**src/rtl/nabp_image_writer_if.sv**
```systemverilog
`default_nettype none
// +----------------------------------------------------------------------------+
// | nabp_image_writer_if : NABP pixel stream, image RAM write port and status   |
// | Rev 1.0                                                                    |
// +----------------------------------------------------------------------------+
interface nabp_image_writer_if #(
  parameter int DATA_W = 16,
  parameter int ADDR_W = 14
);
  logic              nb_kick;
  logic              nb_done;
  logic [ADDR_W-1:0] nb_addr;
  logic [DATA_W-1:0] nb_val;
  logic              nb_enable;
  logic              mem_wr_en;
  logic [ADDR_W-1:0] mem_wr_addr;
  logic [DATA_W-1:0] mem_wr_data;
  logic              mem_ready;
  logic              frame_done;
  logic [ADDR_W:0]   pixel_count;
  logic              addr_err;

  modport slave (
    input  nb_kick, nb_done, nb_addr, nb_val, mem_ready,
    output nb_enable, mem_wr_en, mem_wr_addr, mem_wr_data,
           frame_done, pixel_count, addr_err
  );

  modport master (
    output nb_kick, nb_done, nb_addr, nb_val, mem_ready,
    input  nb_enable, mem_wr_en, mem_wr_addr, mem_wr_data,
           frame_done, pixel_count, addr_err
  );
endinterface
`default_nettype wire

```
**src/rtl/nabp_image_writer.sv**
```systemverilog
`default_nettype none
// +----------------------------------------------------------------------------+
// | nabp_image_writer : buffers the NABP pixel stream and writes it to image RAM|
// | Optional address checker: NABP_IMAGE_WRITER_CHECK_EN.  Rev 1.0              |
// +----------------------------------------------------------------------------+
module nabp_image_writer #(
  parameter int DATA_W     = 16,
  parameter int ADDR_W     = 14,
  parameter int FIFO_DEPTH = 8
) (
  input  logic               clk,
  input  logic               reset_n,
  nabp_image_writer_if.slave bus
);

  localparam int c_ptr_w = (FIFO_DEPTH > 1) ? $clog2(FIFO_DEPTH) : 1;
  localparam int c_cnt_w = c_ptr_w + 1;
  localparam int c_ent_w = ADDR_W + DATA_W;
  localparam logic [c_cnt_w-1:0] c_depth = c_cnt_w'(FIFO_DEPTH);

  typedef enum logic [1:0] {
    S_IDLE   = 2'd0,
    S_STREAM = 2'd1,
    S_DRAIN  = 2'd2,
    S_DONE   = 2'd3
  } state_t;

  state_t state_q, state_d;

  logic [c_ent_w-1:0] fifo_mem_q [FIFO_DEPTH];
  logic [c_ptr_w-1:0] wr_ptr_q, wr_ptr_d;
  logic [c_ptr_w-1:0] rd_ptr_q, rd_ptr_d;
  logic [c_cnt_w-1:0] count_q, count_d;

  logic               slot_valid_q, slot_valid_d;
  logic [ADDR_W-1:0]  slot_addr_q, slot_addr_d;
  logic [DATA_W-1:0]  slot_data_q, slot_data_d;
  logic [ADDR_W:0]    pix_cnt_q, pix_cnt_d;

  logic               w_fifo_full;
  logic               w_fifo_empty;
  logic               w_enable;
  logic               w_beat;
  logic               w_pop;
  logic               w_wr_done;
  logic               w_start;
  logic               w_frame_done;
  logic [c_ent_w-1:0] w_head;

  assign w_fifo_full  = (count_q == c_depth);
  assign w_fifo_empty = (count_q == '0);
  assign w_wr_done    = slot_valid_q & bus.mem_ready;
  assign w_beat       = w_enable;
  // The slot refills in the same cycle its write completes, so a ready RAM sees no bubble.
  assign w_pop        = !w_fifo_empty && (!slot_valid_q || w_wr_done);
  assign w_head       = fifo_mem_q[rd_ptr_q];

  // ---------------------------------------------------------------- FSM
  always_ff @(posedge clk or negedge reset_n) begin
    if (!reset_n) begin
      state_q <= S_IDLE;
    end else begin
      state_q <= state_d;
    end
  end

  always_comb begin
    state_d      = state_q;
    w_enable     = 1'b0;
    w_frame_done = 1'b0;
    w_start      = 1'b0;
    case (state_q)
      S_IDLE: begin
        if (bus.nb_kick) begin
          state_d = S_STREAM;
          w_start = 1'b1;
        end
      end
      S_STREAM: begin
        w_enable = !w_fifo_full;
        if (bus.nb_done) begin
          state_d = S_DRAIN;
        end
      end
      S_DRAIN: begin
        // Leave as the final write completes so frame_done follows it by one cycle.
        if (w_fifo_empty && (!slot_valid_q || w_wr_done)) begin
          state_d = S_DONE;
        end
      end
      S_DONE: begin
        w_frame_done = 1'b1;
        state_d      = S_IDLE;
      end
      default: state_d = S_IDLE;
    endcase
  end

  // ---------------------------------------------------------------- datapath
  always_comb begin
    wr_ptr_d     = wr_ptr_q;
    rd_ptr_d     = rd_ptr_q;
    count_d      = count_q;
    slot_valid_d = slot_valid_q;
    slot_addr_d  = slot_addr_q;
    slot_data_d  = slot_data_q;
    pix_cnt_d    = pix_cnt_q;

    if (w_beat) begin
      wr_ptr_d = wr_ptr_q + 1'b1;
    end
    if (w_pop) begin
      rd_ptr_d = rd_ptr_q + 1'b1;
    end
    case ({w_beat, w_pop})
      2'b10:   count_d = count_q + 1'b1;
      2'b01:   count_d = count_q - 1'b1;
      default: count_d = count_q;
    endcase

    if (w_pop) begin
      slot_valid_d = 1'b1;
      slot_addr_d  = w_head[c_ent_w-1:DATA_W];
      slot_data_d  = w_head[DATA_W-1:0];
    end else if (w_wr_done) begin
      slot_valid_d = 1'b0;
    end

    if (w_start) begin
      pix_cnt_d = '0;
    end else if (w_wr_done && (pix_cnt_q != '1)) begin
      pix_cnt_d = pix_cnt_q + 1'b1;
    end
  end

  always_ff @(posedge clk or negedge reset_n) begin
    if (!reset_n) begin
      wr_ptr_q     <= '0;
      rd_ptr_q     <= '0;
      count_q      <= '0;
      slot_valid_q <= 1'b0;
      slot_addr_q  <= '0;
      slot_data_q  <= '0;
      pix_cnt_q    <= '0;
    end else begin
      wr_ptr_q     <= wr_ptr_d;
      rd_ptr_q     <= rd_ptr_d;
      count_q      <= count_d;
      slot_valid_q <= slot_valid_d;
      slot_addr_q  <= slot_addr_d;
      slot_data_q  <= slot_data_d;
      pix_cnt_q    <= pix_cnt_d;
    end
  end

  // Storage needs no reset: occupancy is tracked by count_q alone.
  always_ff @(posedge clk) begin
    if (w_beat) begin
      fifo_mem_q[wr_ptr_q] <= {bus.nb_addr, bus.nb_val};
    end
  end

  // ---------------------------------------------------------------- address checker
`ifdef NABP_IMAGE_WRITER_CHECK_EN
  logic [ADDR_W-1:0] exp_addr_q, exp_addr_d;
  logic              addr_err_q, addr_err_d;

  always_comb begin
    exp_addr_d = exp_addr_q;
    addr_err_d = addr_err_q;
    if (w_start) begin
      exp_addr_d = '0;
      addr_err_d = 1'b0;
    end else if (w_beat) begin
      exp_addr_d = exp_addr_q + 1'b1;
      if (bus.nb_addr != exp_addr_q) begin
        addr_err_d = 1'b1;
      end
    end
  end

  always_ff @(posedge clk or negedge reset_n) begin
    if (!reset_n) begin
      exp_addr_q <= '0;
      addr_err_q <= 1'b0;
    end else begin
      exp_addr_q <= exp_addr_d;
      addr_err_q <= addr_err_d;
    end
  end

  assign bus.addr_err = addr_err_q;
`else
  assign bus.addr_err = 1'b0;
`endif

  assign bus.nb_enable   = w_enable;
  assign bus.mem_wr_en   = slot_valid_q;
  assign bus.mem_wr_addr = slot_addr_q;
  assign bus.mem_wr_data = slot_data_q;
  assign bus.frame_done  = w_frame_done;
  assign bus.pixel_count = pix_cnt_q;

endmodule
`default_nettype wire

```
**src/flat_wrapper.sv**
```systemverilog
// flat-port wrapper written by rule: the top's interface ports become plain ports
module nabp_image_writer_flat 
#(
  parameter int DATA_W     = 16,
  parameter int ADDR_W     = 14,
  parameter int FIFO_DEPTH = 8
)
  (clk, reset_n, bus_nb_kick, bus_nb_done, bus_nb_addr, bus_nb_val, bus_mem_ready, bus_nb_enable, bus_mem_wr_en, bus_mem_wr_addr, bus_mem_wr_data, bus_frame_done, bus_pixel_count, bus_addr_err);
  nabp_image_writer_if #(.DATA_W(DATA_W), .ADDR_W(ADDR_W)) bus_i ();
  input  logic clk;
  input  logic reset_n;
  input wire logic [$bits(bus_i.nb_kick)-1:0] bus_nb_kick;
  input wire logic [$bits(bus_i.nb_done)-1:0] bus_nb_done;
  input wire logic [$bits(bus_i.nb_addr)-1:0] bus_nb_addr;
  input wire logic [$bits(bus_i.nb_val)-1:0] bus_nb_val;
  input wire logic [$bits(bus_i.mem_ready)-1:0] bus_mem_ready;
  output wire logic [$bits(bus_i.nb_enable)-1:0] bus_nb_enable;
  output wire logic [$bits(bus_i.mem_wr_en)-1:0] bus_mem_wr_en;
  output wire logic [$bits(bus_i.mem_wr_addr)-1:0] bus_mem_wr_addr;
  output wire logic [$bits(bus_i.mem_wr_data)-1:0] bus_mem_wr_data;
  output wire logic [$bits(bus_i.frame_done)-1:0] bus_frame_done;
  output wire logic [$bits(bus_i.pixel_count)-1:0] bus_pixel_count;
  output wire logic [$bits(bus_i.addr_err)-1:0] bus_addr_err;
  assign bus_i.nb_kick = bus_nb_kick;
  assign bus_i.nb_done = bus_nb_done;
  assign bus_i.nb_addr = bus_nb_addr;
  assign bus_i.nb_val = bus_nb_val;
  assign bus_i.mem_ready = bus_mem_ready;
  assign bus_nb_enable = bus_i.nb_enable;
  assign bus_mem_wr_en = bus_i.mem_wr_en;
  assign bus_mem_wr_addr = bus_i.mem_wr_addr;
  assign bus_mem_wr_data = bus_i.mem_wr_data;
  assign bus_frame_done = bus_i.frame_done;
  assign bus_pixel_count = bus_i.pixel_count;
  assign bus_addr_err = bus_i.addr_err;
  nabp_image_writer #(.DATA_W(DATA_W), .ADDR_W(ADDR_W), .FIFO_DEPTH(FIFO_DEPTH)) u_core (.clk(clk), .reset_n(reset_n), .bus(bus_i));
endmodule
```
**config.mk**
```make
export PLATFORM = asap7
export DESIGN_NAME = nabp_image_writer_flat
export DESIGN_NICKNAME = d
export VERILOG_FILES = /design/src/rtl/nabp_image_writer_if.sv /design/src/rtl/nabp_image_writer.sv /design/src/flat_wrapper.sv
export SDC_FILE = /design/constraint.sdc
export NUM_CORES = 1
export LEC_CHECK = 0
export ABC_AREA = 0
export BUFFER_PORTS_ARGS = -buffer_cell BUFx2_ASAP7_75t_R
export CORE_MARGIN = 0.75
export CORE_UTILIZATION = 50
export CORNER = TC
export DETAILED_ROUTE_END_ITERATION = 12
export PLACE_DENSITY_LB_ADDON = 0.08
export SYNTH_ARGS = -nofsm -noshare
export SYNTH_HDL_FRONTEND = slang
export SYNTH_SLANG_ARGS = --single-unit
```
**constraint.sdc**
```tcl
# times in ps, capacitances in fF
create_clock -name clk -period 960 [get_ports clk]
set_clock_uncertainty 20 [all_clocks]
set_input_delay 96 -clock clk [delete_from_list [all_inputs] [get_ports clk]]
set_output_delay 96 -clock clk [all_outputs]
set_load 1 [all_outputs]
```
== Word level (Yosys, flattened, before mapping) ==
Memory sizes are Yosys's and may differ from the RTL's. A register that Yosys moved wholly into a read port is not among the register bits.
Index checks and enable logic that the tools add are counted.

* Register bits after elaboration: 28
* RAM bits: 240
* Bits of input ports: 35
* Output and inout port bits: 49
* Logic and storage cells: 52
* Memories: 1

{| class="wikitable"
|+ Memory list
! memory !! words !! bits a word !! read ports !! clocked after memory_dff !! write ports !! RTL line !! RTL
|-
| u_core.fifo_mem_q || 8 || 30 || 1 || 1 || 1 || nabp_image_writer.sv:30 || <nowiki>logic [c_ent_w-1:0] fifo_mem_q [FIFO_DEPTH];</nowiki>
|}

* Add/subtract/negate cells: 5
* Equal/unequal tests: 10
* Mux-type cells: 15
* Bitwise gates (word level): 1
* Reductions and logical operators: 14

{| class="wikitable"
|+ Operators by type and width
! cell !! number
|-
| 15-bit 2-to-1 mux || 2
|-
| 15-bit by 1-bit adder with 15-bit output (second input constant) || 1
|-
| 15-bit != test (second input constant) || 1
|-
| 1-bit 2-to-1 mux || 8
|-
| 2-bit one-hot mux with 4 select lines || 1
|-
| 4-bit one-hot mux with 2 select lines || 1
|-
| 3-bit by 1-bit adder with 3-bit output (second input constant) || 2
|-
| 2-bit == test (second input constant) || 3
|-
| 2-bit 2-to-1 mux || 3
|-
| 2-bit nonzero test || 3
|-
| 4-bit by 1-bit adder with 4-bit output (second input constant) || 1
|-
| 2-bit by 1-bit == test with 1-bit output (second input constant) || 2
|-
| 4-bit == test (second input constant) || 1
|-
| 1-bit zero test || 4
|-
| 4-bit zero test || 1
|-
| 2-bit != test (second input constant) || 2
|-
| 4-bit by 1-bit subtractor with 4-bit output (second input constant) || 1
|-
| 1-bit logical AND || 3
|-
| 3-bit AND reduction || 1
|-
| 2-bit zero test || 1
|-
| 2-bit by 1-bit != test with 1-bit output (second input constant) || 1
|-
| 1-bit bitwise AND || 1
|-
| 1-bit logical OR || 1
|}

== Logic depth before layout (Yosys ltp) ==
Gate-level depths: netlist of the first run.

* Depth in word-level cells: 5
* Depth in mapped cells: 9
* Gate-level depth less buffers: 9

== Worst setup path before layout of the first run ==
OpenSTA, ideal clock, no wires.

* Path kind: reg-to-reg
* Start point: register u_core.count_q[0]
* End point: register u_core.count_q[2]
* Setup time: 19.0 ps
* Arrival: 299.5 ps
* Required time: 921.0 ps
* Setup slack: 621.5 ps
* Stages on the path, launching flop included: 10
* Path buffers: 0
* Period minus slack after synthesis: 338.5 ps
* Cells stage by stage: DFFASRHQNx1 > AND4x2 > NOR2x1 > NAND2x1 > INVx1 > FAx1 > INVx1 > OR3x1 > OA21x2 > XOR2x2

* Longest elaborated chain between the ends: 5
* Elaborated cells on any way between the ends: 12
* Those cells by class: 2 x add/sub; 3 x eq/ne; 2 x mux; 5 x reduce/logical

{| class="wikitable"
|+ RTL lines
! item !! RTL line !! RTL
|-
| from (decl) || nabp_image_writer.sv:33 || <nowiki>logic [c_cnt_w-1:0] count_q, count_d;</nowiki>
|-
| from (signal assigned) || nabp_image_writer.sv:148 || <nowiki>count_q <= count_d;</nowiki>
|-
| 4-bit == test / 4-bit zero test (equally long branches) || nabp_image_writer.sv:50, nabp_image_writer.sv:51 ||
|-
| 1-bit zero test (on tied branches) || nabp_image_writer.sv:80, nabp_image_writer.sv:55 ||
|-
| 1-bit 2-to-1 mux / 1-bit logical AND (equally long branches) || nabp_image_writer.sv:72, nabp_image_writer.sv:55 ||
|-
| 2-bit by 1-bit == test with 1-bit output / 2-bit == test (equally long branches) || nabp_image_writer.sv:115 || <nowiki>case ({w_beat, w_pop})</nowiki>
|-
| 4-bit one-hot mux with 2 select lines / 2-bit nonzero test (equally long branches) || -- ||
|}

Parallel ways exist; a longest one is shown, timed or not.
A chain may end at the register's enable or synchronous reset.

== Worst setup path in the final report of the first run ==
* Start point: register u_core.count_q[0]
* End point: memory u_core.fifo_mem_q[3][13] in the netlist's numbering

* Longest elaborated chain between the ends: 5

{| class="wikitable"
|+ RTL lines
! item !! RTL line !! RTL
|-
| 4-bit == test || nabp_image_writer.sv:50 || <nowiki>assign w_fifo_full = (count_q == c_depth);</nowiki>
|-
| 1-bit zero test || nabp_image_writer.sv:80 || <nowiki>w_enable = !w_fifo_full;</nowiki>
|-
| 1-bit 2-to-1 mux || nabp_image_writer.sv:72 || <nowiki>case (state_q)</nowiki>
|-
| 1-bit 2-to-1 mux || nabp_image_writer.sv:158 || <nowiki>if (w_beat) begin</nowiki>
|-
| 1-bit 2-to-1 mux (not written as such) || nabp_image_writer.sv:159 || <nowiki>fifo_mem_q[wr_ptr_q] <= {bus.nb_addr, bus.nb_val};</nowiki>
|-
| to (decl) || nabp_image_writer.sv:30 ||
|}

No other way between the ends.

==> results.yml, run 1 <==
clock_network:
  cts_buffers: 38
  cts_resized: 0
  ctsLongestPathBuffers: 3
  clkLatencyLatePin_ps: 99
  clk_pin_slew_ps: 17
  ctsHtreeMaxLevel: 2
  cts.sinks: 298
  cts_tree: "built"
  hold_buffers: 0
  cts_setup_buffers: 0
  root_buffer: "BUFx4"
synthesis:
  netlist.area_leader.share_pct: 34.63
  syn_avg_cell_area_um2: 0.1338
  synth_cells: 1510
  synth.area.top_cells: "DFFHQNx1 (35%), NAND2x1 (12%), DFFASRHQNx1 (11%)"
  synth_seq_cells: 298
  yosys.area.top_type: "DFFHQNx1"
  synth_warnings: 1
  yosys.cell_types.count: 35
  ys_seq_area_share_pct: 45.51
  synth_area_um2: 202.1
layout:
  layout_commonest_cell: "NAND2x1"
  layout-drive-gt1-share_pct: 36.46
  final_cell_mix: "NAND2x1 (276), DFFHQNx1 (240), INVx1 (179), OA21x2 (152), OA211x2 (151)"
  nets: 1625
  area_delta_synth_final_pct: 6.104
  num_antenna_cells: 0
  final_util_pct: 53.43
sta:
  holdWs_ps: 10.97
  timing.setup.tns_ps: 0
  hold_violations: 0
  setup_viol: 0
  post-route-min-period_ps: 462.9
  relSlewSlack_pct: 24.68
  rsz0062_at_grt: "no"
  max_freq_mhz: 2160
  maxSlewViolCount: 0
  worst_slew_pin_slew_ps: 241.0
  finalCritPeriodShare_pct: 48.22
global_routing:
  grt.overflow.total: 0
  grt_pass1_wl_um: 6038
  grt_max_degree: 187
  grt_use_total_pct: 10.17
  grt_pass1_vias: 11482
worst_hold_path:
  hold_start: "bus_nb_addr[9]"
  hold_end: "u_core.fifo_mem_q[6][25]"
  hold_path.class: "in -> reg"
  holdPathStages: 2
die:
  core_um2: 401.4
  die_h_um: 21.60
  ios: 84
  dieArea_um2: 466.7
  start_util_pct: 50.35
  die_x_um: 21.60
  rows: 74
setup_path:
  worstRegToRegCells: 6
  worstReg2RegEnd: "u_core.fifo_mem_q[3][13]"
  cp-start-kind: "flip-flop"
  crit_type: "reg -> reg"
  r2r_slack_ps: 497
  cp.required_ps: 1023
  cp.arrival_ps: 525
  endpoint_kind: "flip-flop"
  crit_path_max_fanout: 34
  timing.rr.start: "u_core.count_q[0]"
job:
  drv_cap: 0
placement:
  numPortBuffers: 82
  dp_hpwl_um: 2060
  place.gp.congestion: 0.5262
power_and_ir_drop:
  pwr-share-clk_pct: 15.8
  p_sw_uw: 622.8
  seqPwrFrac_pct: 42.1
  power.leakage_nw: 162.9
  powerDensity_mw_per_mm2: 9181
  switching_share_pct: 31.64
  p_int_mw: 1.346
  p_comb_share_pct: 42.1
  power.total_mw: 1.969
  irDropWorstVdd_mv: 3.498
detailed_routing:
  firstDrtPassIters: 4
  post_drt_wl_per_cell_um: 2.196
  vias_per_cell: 7.357
  drc_errors: 0
  ant_nets: 0
  via_count: 12992
  dr.first_iter.drc_count: 289
  routed_wl_um: 3879
outcome:
  outcome: "complete, no violations"
## cell usage after synthesis
library cell,n
DFFHQNx1,240
BUFx3,22
AOI21x1,3
INVx2,1
AO21x2,90
XOR2x2,1
AO211x2,1
BUFx6f,5
NAND3x1,1
INVx5,1
FAx1,1
OR4x1,74
AND4x1,4
AND2x2,6
NAND2x1,276
BUFx4f,15
AO21x1,6
OA211x2,151
INVx1,180
OAI21x1,8
NOR2x1,96
XNOR2x2,10
TIELOx1,1
TIEHIx1,1
OR5x1,1
OR2x2,6
BUFx2,66
DFFASRHQNx1,58
XNOR2x1,1
OR3x1,8
OA33x2,1
BUFx12f,9
OA21x2,152
AND3x1,13
AND4x2,1
## worst max-delay path: stages, from the launching register on
cell	delay, ps
DFFASRHQNx1	80
AND3x1	26
AO211x2	40
OR4x1	122
BUFx3	87
NAND2x1	25
OA21x2	25
## cell type report
cell class / count / area [um^2]
flip-flops and latches: 298 / 91.97
clock inverters: 2 / 0.1458
clock buffers: 67 / 9.360
tie cells: 59 / 2.581
repair buffers: 99 / 7.582
fillers: 2195 / 186.9
well taps: 148 / 4.316
multi-input cells: 911 / 90.43
inverters: 182 / 8.048
## kinds of logic (layout without fill, tap and decap cells)
kind of cell	count (synthesis)	count (layout)	synth area share (%)
DFF	298	298	45.51
AOI/OAI and AO/OA	412	412	22.02
xor gates and xnor gates	12	12	0.9595
other	2	59	0.04329
buffers and inverters	299	350	9.703
and+or+nand+nor	486	486	21.67
adders and majority gates	1	1	0.1010
## layer usage
layer	routed length (um)	part of all wire [%]	global-route usage [%]
M7	0	0	0
M6	0	0	0
M3	1862	48	20.64
M5	109	2.8	2.266
M4	264	6.8	2.503
M2	1642	42	24.22
## worst max path at each step
stage / from / end / cells after the start
after floorplan: u_core.count_q[0] / u_core.count_q[2] / 9
after global placement: u_core.count_q[0] / u_core.fifo_mem_q[3][12] / 6
after detailed placement: u_core.count_q[0] / u_core.fifo_mem_q[3][5] / 5
after CTS: u_core.count_q[0] / u_core.fifo_mem_q[3][13] / 5
after global routing: u_core.count_q[0] / u_core.fifo_mem_q[3][13] / 5
final: u_core.count_q[0] / u_core.fifo_mem_q[3][13] / 6
## per-stage QoR
stage	instances	area, um^2	setup WS, ps
2_1_floorplan	1567	204.6	621.5
3_3_place_gp	1697	204.9	503.0
5_1_grt	1766	214.4	478.1
6_report	1766	214.4	497.1
4_1_cts	1766	214.4	499.9
3_5_place_dp	1697	204.9	499.0
## flip-flops by register name, indices dropped and copies added (netlist names)
register                count
u_core.bus.mem_wr_addr     14
u_core.bus.pixel_count     15
u_core.wr_ptr_q             3
u_core.bus.mem_wr_en        1
u_core.fifo_mem_q         240
u_core.count_q              4
u_core.rd_ptr_q             3
u_core.bus.mem_wr_data     16
u_core.state_q              2
## power by group through the flow
stage                     clock network, mW  logic [mW]  registers (mW)
after floorplan                           0       0.770           0.827
after global placement                    0       0.823           0.841
after detailed placement                  0       0.828           0.842
after CTS                             0.315       0.832           0.830
after global routing                  0.329       0.875           0.841
final                                 0.311       0.829           0.829
No activity file was read; power rests on OpenSTA's default activity.
==> inputs of run 2 (changes only) <==
==> constraint.sdc (replaced) <==
# times in ps, capacitances in fF
create_clock -name clk -period 450 [get_ports clk]
set_clock_uncertainty 20 [all_clocks]
set_input_delay 45 -clock clk [delete_from_list [all_inputs] [get_ports clk]]
set_output_delay 45 -clock clk [all_outputs]
set_load 1 [all_outputs]
==> run 2 against run 1 <==
  * First-iteration DRC count increased by 0.69%
  * Sequential share of layout area decreased by 2.0 points
  * Core utilization increased by 2.6 points
  * Design area increased by 4.9%
  * Non-clock buffer count increased by 141
==> results.yml, run 2 (synthesis gave the netlist of run 1 again) <==
outcome:
  outcome: "complete, no violations"
power_and_ir_drop:
  pwr-share-clk_pct: 14.8
  p_sw_mw: 1.349
  p_int_mw: 2.898
  seqPwrFrac_pct: 41.8
  powerDensity_mw_per_mm2: 18880
  switching_share_pct: 31.76
  p_comb_share_pct: 43.5
  power.leakage_nw: 174.3
  irDropWorstVdd_mv: 5.648
  power.total_mw: 4.247
layout:
  num_antenna_cells: 0
  fill_cells: 2203
  largest_register: "u_core.fifo_mem_q"
  final_cell_mix: "NAND2x1 (276), DFFHQNx1 (240), BUFx2 (239), INVx1 (179), OA21x2 (152)"
  area_delta_synth_final_pct: 11.32
  layout-drive-gt1-share_pct: 41.56
  final_area_um2: 225.0
  largest_register_ffs: 240
  final_util_pct: 56.05
  nets: 1766
  layout_commonest_cell: "NAND2x1"
global_routing:
  grt_pass1_wl_um: 6304
  grt_use_total_pct: 10.55
  grt_pass1_vias: 12285
  grt.overflow.total: 0
  grt_max_degree: 153
worst_hold_path:
  hold_start: "bus_nb_done"
  holdPathStages: 6
  hold_end: "u_core.state_q[0]"
  hold_path.class: "in -> reg"
setup_path:
  timing.rr.start: "u_core.count_q[0]"
  crit_buf_inv: 2
  cp.arrival_ps: 436
  max_stage_delay_ps: 80
  worstReg2RegEnd: "u_core.fifo_mem_q[5][0]"
  crit_path_max_fanout: 32
  r2r_slack_ps: 77
  path_depth: 7
  crit_chain: "AND3x1 > AO211x2 > OR4x1 > BUFx3 > NAND2x1 > OA21x2 > BUFx2"
  slowest_stage: "DFFASRHQNx1"
  cp.required_ps: 513
  worstRegToRegCells: 7
  cp-start-kind: "flip-flop"
  cp_top_family: "simple AND/OR/NAND/NOR gates"
  endpoint_kind: "flip-flop"
  crit_type: "reg -> reg"
job:
  drv_cap: 0
clock_network:
  ctsLongestPathBuffers: 3
  clkLatencyLatePin_ps: 98
  cts.sinks: 298
  root_buffer: "BUFx4"
  cts_tree: "built"
  clk_pin_slew_ps: 15
  cts_buffers: 38
  ctsHtreeMaxLevel: 2
sta:
  rsz0062_at_grt: "no"
  setup_viol: 0
  timing.setup.tns_ps: 0
  maxSlewViolCount: 0
  hold_violations: 0
  worst_slack_ps: 77.38
  relSlewSlack_pct: 32.92
  max_freq_mhz: 2684
  post-route-min-period_ps: 372.6
  worst_slew_pin_slew_ps: 214.7
  finalCritPeriodShare_pct: 82.80
detailed_routing:
  drc_errors: 0
  via_count: 13627
  firstDrtPassIters: 4
  ant_nets: 0
  routed_wl_um: 4029
  post_drt_wl_per_cell_um: 2.113
  vias_per_cell: 7.146
  dr.first_iter.drc_count: 291
die:
  die_h_um: 21.60
  core_um2: 401.4
  die_x_um: 21.60
  ios: 84
  rows: 74
  dieArea_um2: 466.7
  start_util_pct: 50.35
placement:
  dp_hpwl_um: 2210
  numPortBuffers: 82
  post-place-ws_ps: 90.43
  place.gp.congestion: 0.5429
  place_area_um2: 206.3
[run 2: cell types whose count changed in the layout (fill, tap and decap cells not counted), moves of 2 or more]
cell / before / now
BUFx3: 16 / 14
BUFx10: 4 / 0
BUFx2: 96 / 239
BUFx6f: 0 / 9
BUFx4f: 10 / 6
[run 2: tightest hold or removal path: stages]
cell,delay [ps]
BUFx2,13
BUFx2,16
BUFx2,18
INVx1,7
AND3x1,15
OR3x1,28
[run 2: per-layer routing]
layer	GRT usage [%]	wire, um	part of all wire (%)	up-vias
M7	0	0	0	-
M6	0	0	0	2
M5	2.283	93	2.3	2
M4	2.141	263	6.5	101
M3	21.73	2001	50	518
M2	25.26	1671	41	7621
M1	-	-	-	5383
[run 2: final cells by class]
| type | count | area [um^2] | area share (%) |
|---|---|---|---|
| Clock buffer | 68 | 8.835 | 3.927 |
| Clock inverter | 1 | 0.07290 | 0.03240 |
| Inverter | 182 | 8.048 | 3.577 |
| Multi-Input combinational cell | 911 | 90.43 | 40.19 |
| Sequential cell | 298 | 91.97 | 40.88 |
| Tap cell | 148 | 4.316 | 1.918 |
| Tie cell | 59 | 2.581 | 1.147 |
| Timing Repair Buffer | 240 | 18.72 | 8.321 |
[run 2: worst max-delay path by stage]
stage                            from                  endpoint  slack [ps]
detailed placement  u_core.count_q[0]  u_core.fifo_mem_q[2][28]          90
global placement    u_core.count_q[0]  u_core.fifo_mem_q[2][28]          93
CTS                 u_core.count_q[0]  u_core.fifo_mem_q[2][18]          81
global route        u_core.count_q[0]             bus_nb_enable          69
floorplan           u_core.count_q[0]         u_core.count_q[2]         112
finish              u_core.count_q[0]   u_core.fifo_mem_q[5][0]          77
[run 2: timing repair]
action | in CTS | in global routing
gates resized for setup | 0 | 0
endpoints found under the hold margin | 283 | 0
hold buffers | 134 | 0
setup buffers | 0 | 0
[run 2: metrics by stage]
step | hold WS [ps] | instances
CTS | 7.312 | 1907
global route | 3.857 | 1907
detailed placement | 43.49 | 1704
floorplan | 3.837 | 1567
global placement | 42.43 | 1704
finish | 11.90 | 1907
[run 2: power groups by stage]
stage          clock network [mW]  registers (mW)  logic [mW]
5_1_grt                     0.666            1.80        1.95
3_3_place_gp                    0            1.80        1.76
2_1_floorplan                   0            1.76        1.64
3_5_place_dp                    0            1.80        1.77
4_1_cts                     0.636            1.77        1.85
6_report                    0.627            1.77        1.85
==> inputs of run 3 (changes only) <==
==> constraint.sdc (replaced) <==
# times in ps, capacitances in fF
create_clock -name clk -period 350 [get_ports clk]
set_clock_uncertainty 20 [all_clocks]
set_input_delay 35 -clock clk [delete_from_list [all_inputs] [get_ports clk]]
set_output_delay 35 -clock clk [all_outputs]
set_load 1 [all_outputs]
==> run 3 against run 2 <==
  * The run now ends with setup timing unresolved
  * Global-route usage grew 0.15 points
  * Core utilization grew 1.2 points
  * Sequential power grew 28%
  * Setup slack lost 90 ps
  * Total power grew 31%
  * Final cell count grew 2.3%
  * First-iteration DRC count grew 25%
  * Critical path type unchanged
  * Largest cell class unchanged
==> results.yml, run 3 (synthesis gave the netlist of run 1 again) <==
setup_path:
  cp.arrival_ps: 430
  cp.required_ps: 418
  max_stage_delay_ps: 80
  crit_type: "reg -> reg"
  crit_path_max_fanout: 120
  cp-start-kind: "flip-flop"
  endpoint_kind: "flip-flop"
  crit_chain: "BUFx24 > OA211x2 > OR4x1 > OA211x2"
  slowest_stage: "DFFASRHQNx1"
  path_common_cell: "OA211x2"
die:
  ios: 84
  dieArea_um2: 466.7
  die_x_um: 21.60
  core_um2: 401.4
  start_util_pct: 50.35
  rows: 74
  die_h_um: 21.60
clock_network:
  root_buffer: "BUFx4"
  cts_buffers: 38
  clk_pin_slew_ps: 15
  cts_resized: 0
  ctsHtreeMaxLevel: 2
  ctsLongestPathBuffers: 3
  cts.sinks: 298
  clkLatencyLatePin_ps: 99
  cts_tree: "built"
sta:
  finalCritPeriodShare_pct: 103.5
  maxSlewViolCount: 0
  setup_viol: 7
  worst_slew_pin_slew_ps: 217.8
  max_freq_mhz: 2760
  worst_slack_ps: -12.30
  relSlewSlack_pct: 31.94
  rsz0062_at_grt: "no"
  post-route-min-period_ps: 362.3
  hold_violations: 0
layout:
  final_cell_mix: "NAND2x1 (276), BUFx2 (261), DFFHQNx1 (240), INVx1 (179), OA21x2 (152)"
  final_util_pct: 57.30
  nets: 1810
  layout_commonest_cell: "NAND2x1"
  multiInputGateArea_um2: 90.43
  fill_cells: 2229
  largest_register: "u_core.fifo_mem_q"
  largest_register_ffs: 240
  num_antenna_cells: 0
  layout.area.seq_um2: 91.97
  area_delta_synth_final_pct: 13.79
  layout-drive-gt1-share_pct: 42.98
global_routing:
  grt_util_m2_pct: 26.89
  grt_pass1_vias: 12490
  grt_util_m4_pct: 2.478
  grtUsagem3_pct: 20.99
  grt.overflow.total: 0
  grt_use_total_pct: 10.70
  grt_pass1_wl_um: 6422
  grt_most_used_layer: "M2"
  grt_max_degree: 123
placement:
  dp_hpwl_um: 2362
  numPortBuffers: 82
  place.gp.congestion: 0.5539
  post-place-ws_ps: 20.35
detailed_routing:
  post_drt_wl_per_cell_um: 2.101
  ant_nets: 0
  firstDrtPassIters: 5
  dr.first_iter.drc_count: 363
  vias_per_cell: 7.112
  drc_errors: 0
  routed_wl_um: 4100
  via_count: 13876
power_and_ir_drop:
  power.total_mw: 5.566
  irDropWorstVdd_mv: 8.207
  power.leakage_nw: 182.3
  powerDensity_mw_per_mm2: 24200
outcome:
  outcome: "complete, but fails checks"
  violations: "setup timing"
worst_hold_path:
  hold_path.class: "in -> async"
job:
  drv_cap: 0
## run 3: per-stage QoR
stage | hold slack, ps | TNS, ps | instance area [um^2] | std cells
2_1_floorplan | -6.163 | 0 | 204.6 | 1567
3_3_place_gp | 38.39 | 0 | 208.7 | 1721
3_5_place_dp | 38.95 | 0 | 208.7 | 1721
4_1_cts | 0.2286 | 0 | 229.1 | 1939
5_1_grt | 0.001776 | 0 | 230.0 | 1951
6_report | 5.797 | -58.89 | 230.0 | 1951
## run 3: power breakdown
group / internal, mW / total, mW / switching [mW]
registers: 1.91 / 2.27 / 0.363
logic: 1.41 / 2.44 / 1.03
clock network: 0.493 / 0.855 / 0.362
total: 3.81 / 5.57 / 1.76
## run 3: worst paths after layout
path                                              end  cells past startpoint  slack (ps)                    start
setup / recovery            u_core.bus.mem_wr_data[3]                      4         -12       u_core.rd_ptr_q[1]
hold / removal             u_core.bus.mem_wr_data[12]                      6           6                  reset_n
setup reg to reg            u_core.bus.mem_wr_data[3]                      4         -12       u_core.rd_ptr_q[1]
hold reg to reg               u_core.fifo_mem_q[7][0]                      2          45  u_core.fifo_mem_q[7][0]
max in group asynchronous   u_core.bus.mem_wr_data[5]                      6         249                  reset_n
min in group clk              u_core.fifo_mem_q[7][9]                      5           6            bus_nb_val[9]
## run 3: worst max-delay path: cells and delay by family, from the launching register on
kind,cells,cell delay (ps)
AOI/OAI and AO/OA,2,104
and+or+nand+nor,1,39
buffers and inverters,1,43
DFF,1,80
## run 3: routing by layer
metal	wire length, um	share of wire, %
M2	1772	43
M3	1953	48
M4	284	6.9
M5	89	2.2
M6	0	0
M7	0	0
## run 3: layout make-up
type	instances	share of cell area, %
clock buffers	69	4.140
inverters	182	3.500
multi-input cells	911	39.32
flip-flops and latches	298	39.99
well taps	148	1.877
tie cells	59	1.122
repair buffers	284	10.05
## run 3: repair_timing
item,CTS,global route
hold endpoints to repair,291,42
hold buffers,149,12
setup buffers,0,0
